===== src/rtl/mpi_credit_tx_if.sv =====
// Producer/bridge handshake bundle for mpi_credit_tx.
// The seq_out signal exists only when MPI_TX_SEQNUM_EN is defined.
interface mpi_credit_tx_if #(
    parameter int unsigned WIDTH   = 64,
    parameter int unsigned CREDITS = 4
);
    localparam int unsigned CW = $clog2(CREDITS + 1);

    logic             in_val;
    logic [WIDTH-1:0] in_data;
    logic             in_rdy;
    logic             val_out;
    logic [WIDTH-1:0] data_out;
    logic             yumi;
    logic             credit_ret;
    logic [CW-1:0]    credits_avail;
    logic             err_ovf;
`ifdef MPI_TX_SEQNUM_EN
    logic [7:0]       seq_out;
`endif

    modport master (
        output in_val, in_data, yumi, credit_ret,
        input  in_rdy, val_out, data_out, credits_avail, err_ovf
`ifdef MPI_TX_SEQNUM_EN
        , input seq_out
`endif
    );

    modport slave (
        input  in_val, in_data, yumi, credit_ret,
        output in_rdy, val_out, data_out, credits_avail, err_ovf
`ifdef MPI_TX_SEQNUM_EN
        , output seq_out
`endif
    );
endinterface


===== src/rtl/mpi_credit_tx.sv =====
// Credit-gated transmit FIFO feeding an MPI send bridge.
// Define MPI_TX_SEQNUM_EN to add the 8-bit per-word sequence number output seq_out.
module mpi_credit_tx #(
    parameter int unsigned WIDTH   = 64,
    parameter int unsigned DEPTH   = 4,
    parameter int unsigned CREDITS = 4
) (
    input logic            clk,
    input logic            rst_n,
    mpi_credit_tx_if.slave bus
);
    localparam int unsigned AW = $clog2(DEPTH);
    localparam int unsigned CW = $clog2(CREDITS + 1);
    localparam logic [CW-1:0] CredMax = CW'(CREDITS);
    localparam logic [AW:0]   PtrOne  = (AW + 1)'(1);

    typedef enum logic [1:0] {StIdle, StSend, StStall} state_e;

    logic [WIDTH-1:0] mem_q [DEPTH];
    logic [AW:0]      wptr_q, wptr_d, rptr_q, rptr_d;
    logic [CW-1:0]    credits_q, credits_d;
    logic             err_ovf_q, ovf_set;
    logic             val_q;
    state_e           state_q;
    logic             full, empty, empty_d, push, fire;

    // Extra pointer MSB distinguishes full (MSBs differ) from empty (all equal).
    assign full  = (wptr_q[AW] != rptr_q[AW]) && (wptr_q[AW-1:0] == rptr_q[AW-1:0]);
    assign empty = (wptr_q == rptr_q);
    assign push  = bus.in_val && bus.in_rdy;
    assign fire  = bus.yumi && val_q;

    always_comb begin
        wptr_d    = push ? (wptr_q + PtrOne) : wptr_q;
        rptr_d    = fire ? (rptr_q + PtrOne) : rptr_q;
        empty_d   = (wptr_d == rptr_d);
        credits_d = credits_q;
        ovf_set   = 1'b0;
        if (bus.credit_ret && !fire) begin
            if (credits_q == CredMax) begin
                ovf_set = 1'b1;
            end else begin
                credits_d = credits_q + CW'(1);
            end
        end else if (fire && !bus.credit_ret) begin
            credits_d = credits_q - CW'(1);
        end
    end

    always_ff @(posedge clk) begin
        if (push) begin
            mem_q[wptr_q[AW-1:0]] <= bus.in_data;
        end
    end

    always_ff @(posedge clk or negedge rst_n) begin
        if (!rst_n) begin
            wptr_q    <= '0;
            rptr_q    <= '0;
            credits_q <= CredMax;
            err_ovf_q <= 1'b0;
        end else begin
            wptr_q    <= wptr_d;
            rptr_q    <= rptr_d;
            credits_q <= credits_d;
            err_ovf_q <= err_ovf_q | ovf_set;
        end
    end

    // Decisions use post-edge FIFO/credit values so val_out rises one cycle after a push.
    always_ff @(posedge clk or negedge rst_n) begin
        if (!rst_n) begin
            state_q <= StIdle;
            val_q   <= 1'b0;
        end else begin
            unique case (state_q)
                StIdle: begin
                    if (!empty_d) begin
                        state_q <= (credits_d != '0) ? StSend : StStall;
                        val_q   <= (credits_d != '0);
                    end
                end
                StSend: begin
                    if (fire) begin
                        if (empty_d) begin
                            state_q <= StIdle;
                            val_q   <= 1'b0;
                        end else if (credits_d == '0) begin
                            state_q <= StStall;
                            val_q   <= 1'b0;
                        end else begin
                            state_q <= StSend;
                            val_q   <= 1'b1;
                        end
                    end
                end
                StStall: begin
                    if (credits_d != '0) begin
                        state_q <= StSend;
                        val_q   <= 1'b1;
                    end
                end
                default: begin
                    state_q <= StIdle;
                    val_q   <= 1'b0;
                end
            endcase
        end
    end

`ifdef MPI_TX_SEQNUM_EN
    logic [7:0] seq_q;

    always_ff @(posedge clk or negedge rst_n) begin
        if (!rst_n) begin
            seq_q <= 8'd0;
        end else if (fire) begin
            seq_q <= seq_q + 8'd1;
        end
    end

    assign bus.seq_out = seq_q;
`endif

    // Pointers reset asynchronously, so data_out reads zero while reset is held.
    assign bus.data_out      = empty ? '0 : mem_q[rptr_q[AW-1:0]];
    assign bus.in_rdy        = rst_n && !full;
    assign bus.val_out       = val_q;
    assign bus.credits_avail = credits_q;
    assign bus.err_ovf       = err_ovf_q;
endmodule


===== src/flat_wrapper.sv =====
// flat-port wrapper written by rule: the top's interface ports become plain ports
module mpi_credit_tx_flat 
#(
    parameter int unsigned WIDTH   = 64,
    parameter int unsigned DEPTH   = 4,
    parameter int unsigned CREDITS = 4
)
  (clk, rst_n, bus_in_val, bus_in_data, bus_yumi, bus_credit_ret, bus_in_rdy, bus_val_out, bus_data_out, bus_credits_avail, bus_err_ovf);
  mpi_credit_tx_if #(.WIDTH(WIDTH), .CREDITS(CREDITS)) bus_i ();
  input logic clk;
  input logic rst_n;
  input wire logic [$bits(bus_i.in_val)-1:0] bus_in_val;
  input wire logic [$bits(bus_i.in_data)-1:0] bus_in_data;
  input wire logic [$bits(bus_i.yumi)-1:0] bus_yumi;
  input wire logic [$bits(bus_i.credit_ret)-1:0] bus_credit_ret;
  output wire logic [$bits(bus_i.in_rdy)-1:0] bus_in_rdy;
  output wire logic [$bits(bus_i.val_out)-1:0] bus_val_out;
  output wire logic [$bits(bus_i.data_out)-1:0] bus_data_out;
  output wire logic [$bits(bus_i.credits_avail)-1:0] bus_credits_avail;
  output wire logic [$bits(bus_i.err_ovf)-1:0] bus_err_ovf;
  assign bus_i.in_val = bus_in_val;
  assign bus_i.in_data = bus_in_data;
  assign bus_i.yumi = bus_yumi;
  assign bus_i.credit_ret = bus_credit_ret;
  assign bus_in_rdy = bus_i.in_rdy;
  assign bus_val_out = bus_i.val_out;
  assign bus_data_out = bus_i.data_out;
  assign bus_credits_avail = bus_i.credits_avail;
  assign bus_err_ovf = bus_i.err_ovf;
  mpi_credit_tx #(.WIDTH(WIDTH), .DEPTH(DEPTH), .CREDITS(CREDITS)) u_core (.clk(clk), .rst_n(rst_n), .bus(bus_i));
endmodule

===== config.mk =====
export PLATFORM = asap7
export DESIGN_NAME = mpi_credit_tx_flat
export DESIGN_NICKNAME = d
export VERILOG_FILES = /design/src/rtl/mpi_credit_tx_if.sv /design/src/rtl/mpi_credit_tx.sv /design/src/flat_wrapper.sv
export SDC_FILE = /design/constraint.sdc
export NUM_CORES = 1
export LEC_CHECK = 0
export BUFFER_PORTS_ARGS = -buffer_cell BUFx2_ASAP7_75t_R
export CAP_MARGIN = 20
export CORE_AREA = 1 1 24.4 15.3
export CORNER = TC
export CTS_BUF_LIST = BUFx8_ASAP7_75t_R
export DETAILED_ROUTE_END_ITERATION = 10
export DIE_AREA = 0 0 25.4 16.3
export PLACE_DENSITY_LB_ADDON = 0.15
export SLEW_MARGIN = 20
export SYNTH_ARGS = -nofsm -noshare
export SYNTH_HDL_FRONTEND = slang
export SYNTH_SLANG_ARGS = --single-unit
export TNS_END_PERCENT = 30

===== constraint.sdc =====
# times in ps, capacitances in fF
create_clock -name clk -period 450 [get_ports clk]
set_input_delay 0 -clock clk [delete_from_list [all_inputs] [get_ports clk]]
set_output_delay 0 -clock clk [all_outputs]
set_load 0.5 [all_outputs]

==> impl_metrics.yaml, run 1 <==
timing:
  fin_setup_tns_ps: 0
  min_period_over_period_pct: 99.1
  hold_viol: 0
  fin_worst_skew_ps: 5.61
  drv_slew: 0
  setup_violations: 0
  setup_ws_ps: 3.83
  rsz0062_at_grt: "no"
  worst_pin_slew_ps: 225
  fin_crit_ps: 446
  relSlewSlack_pct: 29.6
  fmax_mhz: 2240
  hold_slack_ps: 6.05
synthesis:
  ys_seq_elements: 268
  synthTopCellsByArea: "DFFHQNx1 (42%), AO21x1 (13%), NOR2x1 (13%)"
  postSynthAreaPerCell_um2: 0.126
  synth.distinct_cells: 23
  synth_comb_area_leader: "compound AO/OA/AOI/OAI gates"
  synth_compound_area_share_pct: 25.3
  synth_xor_area_share_pct: 1.44
  syn_area_um2: 178
  seq_area_frac_synth_pct: 44.5
  async_flop_share_pct: 4.48
  yosys_most_used_dff: "DFFHQNx1"
  synth_adder_area_share_pct: 0
  yosys_warnings: 1
  synth_top_area_cell: "DFFHQNx1"
  yosys.area_share.simple_pct: 20.6
  syn_inst: 1409
  synth_top_cell_area_share_pct: 41.9
global_routing:
  grt_pass1_wl_um: 5600
  track_usage_pct: 10.0
  grt_pass1_vias: 11900
  grt-ovfl-total: 0
  grt_max_degree: 154
floorplan:
  io_pins: 139
  die_x_um: 25.4
  rows: 52
  fp.dieH_um: 16.3
  dieArea_um2: 414
  core_area_um2: 328
  initial_core_util_pct: 54.4
placement:
  gp_congestion: 0.532
  io_buffers: 138
  place_inst: 1571
  dp_hpwl_um: 1930
  dp_worst_setup_slack_ps: 106
detailed_routing:
  drc_errors: 0
  viasPerCell: 6.64
  num_vias: 13000
  wl_per_cell_um: 1.79
  wl_um: 3500
  firstDrtPassIters: 4
  ant_nets: 0
  drt_iter0_drc: 413
setup_path:
  cp-end-kind: "primary output"
  cp.arrival_ps: 446
  worstPathCellList: "BUFx10 -> BUFx24 -> OA211x2 -> OA21x2 -> BUFx2"
  start_kind: "flip-flop"
  critPathRequiredTime_ps: 450
  crit_buf_inv: 3
  path_delay_family: "buffers and inverters"
  cp_slowest_cell: "DFFASRHQNx1"
  critPathMaxFanout: 91
  critical_path_class: "flip-flop to primary output"
  max_stage_delay_ps: 74
clocking:
  cts.clk_slew.worst_paths_ps: 16
  root_buffer: "BUFx8"
  cts-resized-gates: 0
  post_cts.repair.setup_buffers: 0
  cts_tree: "done"
  insertion_delay_ps: 84
  cts_buffers: 29
  cts.sinks: 268
  postCtsHoldBufs: 326
  cts_max_path_buffers: 3
  h-tree-depth: 1
pwr:
  p_leak_nw: 174
  p_total_mw: 4.37
  peakVddDrop_mv: 6.70
  power_density_nw_per_um2: 20100
cells_and_area:
  drive_above_1_share_pct: 40.6
  syn2layout_area_growth_pct: 22.0
  final_nets: 1903
  finalNonFillerCells: 1956
  insertedDiodeCount: 0
run_status:
  outcome: "complete, no violations"
hold_path:
  min_path_type: "input pin to flip-flop"
flow_run:
  drv_cap: 0
-- registers in the layout, summed over array words and instances, names as in the netlist --
signal / flops
u_core.bus.err_ovf: 1
u_core.bus.credits_avail: 3
u_core.state_q: 2
u_core.rptr_q: 3
u_core.mem_q: 256
u_core.wptr_q: 3
-- layout make-up --
type / instances / area [µm²]
tie: 12 / 0.525
sequential: 268 / 79.2
multi-input combinational: 893 / 84.3
fill: 1726 / 110
tap: 104 / 3.03
timing repair buffer: 491 / 37.5
clock buffer: 33 / 5.77
clock inverter: 16 / 0.758
inverter: 139 / 6.09
-- per-stage QoR --
stage / util (%) / instance area [µm²]
6_report: 66.3 / 217
3_3_place_gp: 56.7 / 186
4_1_cts: 66.0 / 216
2_1_floorplan: - / 179
3_5_place_dp: 56.7 / 186
5_1_grt: 66.3 / 217
-- placed cells by master (no fill, tap or decap), drive strengths merged --
cell       count
OR2            1
NAND2        134
DFFASRHQN     12
OR3            9
XNOR2          9
DFFHQN       256
OA211        130
AND3           6
BUF          524
AO221          1
NOR3           1
AO21         257
TIEHI         12
OR4            4
INV          155
XOR2           7
AND4           1
OA21          69
AND2           7
OAI21          2
NOR2         255
-- where the power goes --
group	leakage [nW]	total, mW	internal, mW	switching, mW
Combinational	105	2.20	1.31	0.893
Sequential	61.0	1.67	1.38	0.286
Clock	8.39	0.494	0.254	0.240
-- synthesized netlist by cell type (4+ instances only) --
cell type and number:
INVx1 139, DFFASRHQNx1 12, AND2x2 7, AO21x1 257, OA211x2 130, BUFx3 24, BUFx2 82, NAND2x1 134
OR4x1 4, DFFHQNx1 256, XOR2x2 7, OR3x1 9, OA21x2 69, XNOR2x2 9, AND3x1 6, NOR2x1 255
-- layer usage --
layer	wire length [µm]	part of all wire, %	track usage (%)	vias to the layer above
M7	0	0	0	-
M5	123	3.5	2.08	0
M6	0	0	0	0
M4	298	8.5	2.49	143
M1	-	-	-	5450
M2	1500	43	25.3	6803
M3	1580	45	19.2	584
-- worst paths after layout --
check,from,end,slack [ps],depth (start not counted)
max,u_core.rptr_q[0],bus_data_out[24],4,5
min,bus_in_val,u_core.mem_q[0][35],6,6
max reg2reg,u_core.wptr_q[0],u_core.mem_q[1][8],23,8
min reg2reg,u_core.bus.err_ovf,u_core.bus.err_ovf,59,1
max in group asynchronous,rst_n,u_core.bus.credits_avail[0],379,8
min in group asynchronous,rst_n,u_core.state_q[0],16,7
-- cell families (layout without fill, tap and decap cells) --
kind of cell	Yosys count	after routing
buffers and inverters	247	679
other	1	12
XOR/XNOR	16	16
flip-flops	268	268
AND/OR/NAND/NOR	418	418
AO/OA/AOI/OAI	459	459
-- worst min-delay path, stage by stage --
cell and delay [ps]:
BUFx2 16, BUFx2 18, NAND2x1 11, OR4x1 29, NAND2x1 11, OA21x2 16
(Power assumes the default switching activity.)
==> inputs of run 2 (changes only) <==
==> constraint.sdc (replaced) <==
# times in ps, capacitances in fF
create_clock -name clk -period 450 [get_ports clk]
set_input_delay 22.5 -clock clk [delete_from_list [all_inputs] [get_ports clk]]
set_output_delay 22.5 -clock clk [all_outputs]
set_load 2 [all_outputs]
==> impl_metrics.yaml, run 2 (synthesis results as in run 1) <==
floorplan:
  fp.dieH_um: 16.3
  io_pins: 139
  dieArea_um2: 414
  initial_core_util_pct: 54.4
  core_area_um2: 328
  rows: 52
  die_x_um: 25.4
clocking:
  post_cts.repair.setup_buffers: 0
  cts_tree: "done"
  root_buffer: "BUFx8"
  cts_max_path_buffers: 3
  insertion_delay_ps: 86
  cts_buffers: 30
  cts.sinks: 268
  h-tree-depth: 1
  cts.clk_slew.worst_paths_ps: 17
hold_path:
  hold_start: "bus_yumi"
  holdPathEnd: "u_core.rptr_q[0]"
  min_path_type: "input pin to flip-flop"
  min_path_cells: 4
detailed_routing:
  wl_um: 3560
  wl_per_cell_um: 1.88
  num_vias: 13000
  ant_nets: 0
  drt_iter0_drc: 296
  firstDrtPassIters: 4
  viasPerCell: 6.83
  drc_errors: 0
flow_run:
  drv_cap: 0
cells_and_area:
  largest_reg_flops: 256
  syn2layout_area_growth_pct: 20.5
  drive_above_1_share_pct: 38.8
  final_core_util_pct: 65.5
  insertedDiodeCount: 0
  final_common_cell: "BUFx2"
  final_cell_mix: "BUFx2 (402), AO21x1 (257), DFFHQNx1 (256), NOR2x1 (255), INVx1 (147)"
  finalNonFillerCells: 1895
  final_nets: 1839
pwr:
  peakVddDrop_mv: 7.32
  power_density_nw_per_um2: 21400
  p_leak_nw: 172
  p_total_mw: 4.58
setup_path:
  timing.rr.start: "u_core.wptr_q[0]"
  critical_path_class: "flip-flop to primary output"
  cp.arrival_ps: 409
  critPathMaxFanout: 121
  r2r_end: "u_core.mem_q[1][22]"
  critPathRequiredTime_ps: 428
  start_kind: "flip-flop"
  rr_worst_depth: 8
  cp-end-kind: "primary output"
  r2r_slack_ps: 51
run_status:
  outcome: "complete, no violations"
global_routing:
  track_usage_pct: 9.96
  grt_pass1_vias: 12000
  grt-ovfl-total: 0
  grt_pass1_wl_um: 5570
  grt_max_degree: 260
placement:
  dp_hpwl_um: 1890
  place_inst: 1569
  gp_congestion: 0.544
  io_buffers: 138
timing:
  rsz0062_at_grt: "yes"
  min_period_over_period_pct: 95.8
  hold_viol: 0
  drv_slew: 0
  fmax_mhz: 2320
  fin_crit_ps: 431
  fin_worst_skew_ps: 6.00
  setup_violations: 0
  relSlewSlack_pct: 37.0
  worst_pin_slew_ps: 202
[run 2: cell types whose count changed in the layout (fill, tap and decap cells not counted), moves of 2 or more]
cell	before	now
BUFx2	473	402
BUFx8	33	39
BUFx16f	0	3
INVx1	150	147
INVx2	5	8
BUFx6f	6	4
[run 2: critical path, cell delays in order, from the launching register on]
cell	delay [ps]
DFFASRHQNx1	74
BUFx24	38
BUFx24	35
BUFx24	45
OA211x2	48
OA21x2	25
BUFx2	22
[run 2: cell type report]
class	count	area [µm²]
multi-input combinational	893	84.4
clock inverter	17	0.875
sequential	268	79.2
timing repair buffer	426	34.1
tap	104	3.03
inverter	139	6.09
clock buffer	36	6.30
tie	12	0.525
fill	1746	113
[run 2: worst max path at each step]
| stage | from | end | slack [ps] | depth (start not counted) |
|---|---|---|---|---|
| 2_1_floorplan | u_core.wptr_q[0] | u_core.mem_q[0][0] | 135 | 8 |
| 3_3_place_gp | u_core.wptr_q[0] | u_core.mem_q[2][28] | 107 | 7 |
| 3_5_place_dp | u_core.wptr_q[0] | u_core.mem_q[2][30] | 103 | 7 |
| 4_1_cts | u_core.rptr_q[1] | bus_data_out[30] | 37 | 5 |
| 5_1_grt | u_core.rptr_q[0] | bus_data_out[18] | -7 | 6 |
| 6_report | u_core.rptr_q[0] | bus_data_out[18] | 19 | 6 |
[run 2: stage by stage]
stage | hold slack, ps | setup WS, ps | cell area [µm²] | TNS [ps]
detailed placement | 32.3 | 103 | 185 | 0
finish | 4.26 | 18.7 | 214 | 0
CTS | 0.141 | 36.7 | 212 | 0
global route | 0.143 | -7.16 | 214 | -36.9
global placement | 32.3 | 107 | 185 | 0
floorplan | -4.17 | 135 | 179 | 0
[run 2: timing repair]
| action | 4_1_cts | 5_1_grt |
|---|---|---|
| gates resized for setup | 0 | 6 |
| endpoints found under the hold margin | 273 | 0 |
| hold buffers | 264 | 0 |
| setup endpoints to repair | 0 | 33 |
[run 2: routing by layer]
| layer | track usage [%] | routed length [µm] |
|---|---|---|
| M7 | 0 | 0 |
| M6 | 0 | 0 |
| M5 | 2.16 | 119 |
| M4 | 2.43 | 304 |
| M3 | 19.0 | 1610 |
| M2 | 25.1 | 1520 |
[run 2: power by group]
group          total (mW)  internal [mW]  switching (mW)
logic                2.38           1.35            1.03
clock network       0.527          0.278           0.250
registers            1.67           1.38           0.286
==> inputs of run 3 (changes only) <==
GPL_TIMING_DRIVEN = 0   (was not set)
PLACE_DENSITY = 0.88   (was not set)
PLACE_DENSITY_LB_ADDON = not set   (was 0.15)
==> impl_metrics.yaml, run 3 (synthesis results as in run 1) <==
run_status:
  outcome: "complete, no violations"
timing:
  fmax_mhz: 2510
  worst_pin_slew_ps: 68.7
  rsz0062_at_grt: "no"
  hold_viol: 0
  fin_crit_ps: 398
  hold_slack_ps: 6.52
  fin_worst_skew_ps: 5.90
  relSlewSlack_pct: 78.5
  drv_slew: 0
  min_period_over_period_pct: 88.4
  fin_setup_tns_ps: 0
  setup_ws_ps: 52.4
  setup_violations: 0
placement:
  gp_congestion: 0.569
  dp_hpwl_um: 2710
  dp_worst_setup_slack_ps: 94.5
  io_buffers: 138
global_routing:
  grt-ovfl-total: 0
  track_usage_pct: 11.9
  grt_max_degree: 15
  grt_pass1_vias: 12900
  grt_pass1_wl_um: 6410
detailed_routing:
  num_vias: 14000
  ant_nets: 0
  drc_errors: 0
  wl_per_cell_um: 2.09
  wl_um: 4130
  firstDrtPassIters: 4
  viasPerCell: 7.06
  drt_iter0_drc: 377
cells_and_area:
  largest_reg_flops: 256
  final_core_util_pct: 66.6
  insertedDiodeCount: 0
  final_cell_mix: "BUFx2 (484), AO21x1 (257), DFFHQNx1 (256), NOR2x1 (255), INVx1 (147)"
  syn2layout_area_growth_pct: 22.5
  drive_above_1_share_pct: 41.5
  final_nets: 1922
  n_fill_cell: 1539
  final_common_cell: "BUFx2"
setup_path:
  startpoint: "u_core.wptr_q[0]"
  critical_path_class: "flip-flop to primary output"
  critPathRequiredTime_ps: 428
  r2r_slack_ps: 77
  rr_worst_depth: 9
  critPathMaxFanout: 10
  r2r_end: "u_core.mem_q[0][10]"
  timing.rr.start: "u_core.wptr_q[0]"
  cp-end-kind: "primary output"
  cp.arrival_ps: 375
  critPathCapture: "bus_data_out[46]"
  start_kind: "flip-flop"
clocking:
  cts_buffers: 29
  insertion_delay_ps: 86
  cts.clk_slew.worst_paths_ps: 16
  cts.sinks: 268
  h-tree-depth: 1
  cts_max_path_buffers: 3
  cts_tree: "done"
  cts-resized-gates: 0
  root_buffer: "BUFx8"
floorplan:
  core_area_um2: 328
  rows: 52
  die_x_um: 25.4
  fp.dieH_um: 16.3
  dieArea_um2: 414
  initial_core_util_pct: 54.4
  io_pins: 139
flow_run:
  drv_cap: 0
pwr:
  power_density_nw_per_um2: 21300
  p_leak_nw: 176
  peakVddDrop_mv: 5.43
hold_path:
  min_path_type: "input pin to flip-flop"
[run 3: changes by cell type in the layout (fill, tap and decap cells not counted), sizes merged]
cell	delta
INV	-2
BUF	+85
[run 3: critical path, stage by stage, from the launching register on]
cell	delay, ps
DFFASRHQNx1	81
XOR2x2	54
OR3x1	19
BUFx2	35
BUFx2	44
OA21x2	31
BUFx2	22
[run 3: area by class of cell]
type | count | area (µm²) | area share (%)
Multi-Input combinational cell | 893 | 84.3 | 38.7
Sequential cell | 268 | 79.2 | 36.3
Timing Repair Buffer | 402 | 29.3 | 13.4
Buffer | 108 | 8.37 | 3.84
Clock buffer | 37 | 6.47 | 2.97
Inverter | 139 | 6.08 | 2.79
Tap cell | 104 | 3.03 | 1.39
Clock inverter | 15 | 0.802 | 0.368
Tie cell | 12 | 0.525 | 0.241
[run 3: per-layer routing]
layer | global-route usage (%) | vias up | routed length [µm]
M5 | 2.16 | 2 | 117
M7 | 0 | - | 0
M6 | 0 | 0 | 0
M4 | 2.90 | 141 | 557
M2 | 29.4 | 7315 | 1550
M1 | - | 5491 | -
M3 | 23.4 | 1016 | 1900
[run 3: what timing repair did]
item | in CTS | in global routing
setup buffers | 0 | 0
hold buffers | 264 | 0
endpoints found under the hold margin | 273 | 0
[run 3: worst min-delay path by stage]
stage,cells after the start,to,slack (ps),startpoint
final,4,u_core.rptr_q[0],7,bus_yumi
after global routing,4,u_core.rptr_q[0],2,bus_yumi
after CTS,4,u_core.rptr_q[0],2,bus_yumi
after detailed placement,1,u_core.bus.credits_avail[1],32,rst_n
after global placement,1,u_core.bus.credits_avail[1],31,rst_n
after floorplan,0,u_core.bus.credits_avail[2],-4,rst_n
[run 3: power by group]
| part | internal, mW | switching [mW] |
|---|---|---|
| logic | 1.34 | 1.09 |
| registers | 1.38 | 0.287 |
| clock network | 0.285 | 0.252 |
[run 3: per-stage QoR]
step	power (mW)	instance area, µm²	instances
after floorplan	3.49	179	1420
after global placement	3.94	192	1662
after detailed placement	3.97	192	1662
after CTS	4.63	218	1978
after global routing	4.79	218	1978
final	4.64	218	1978
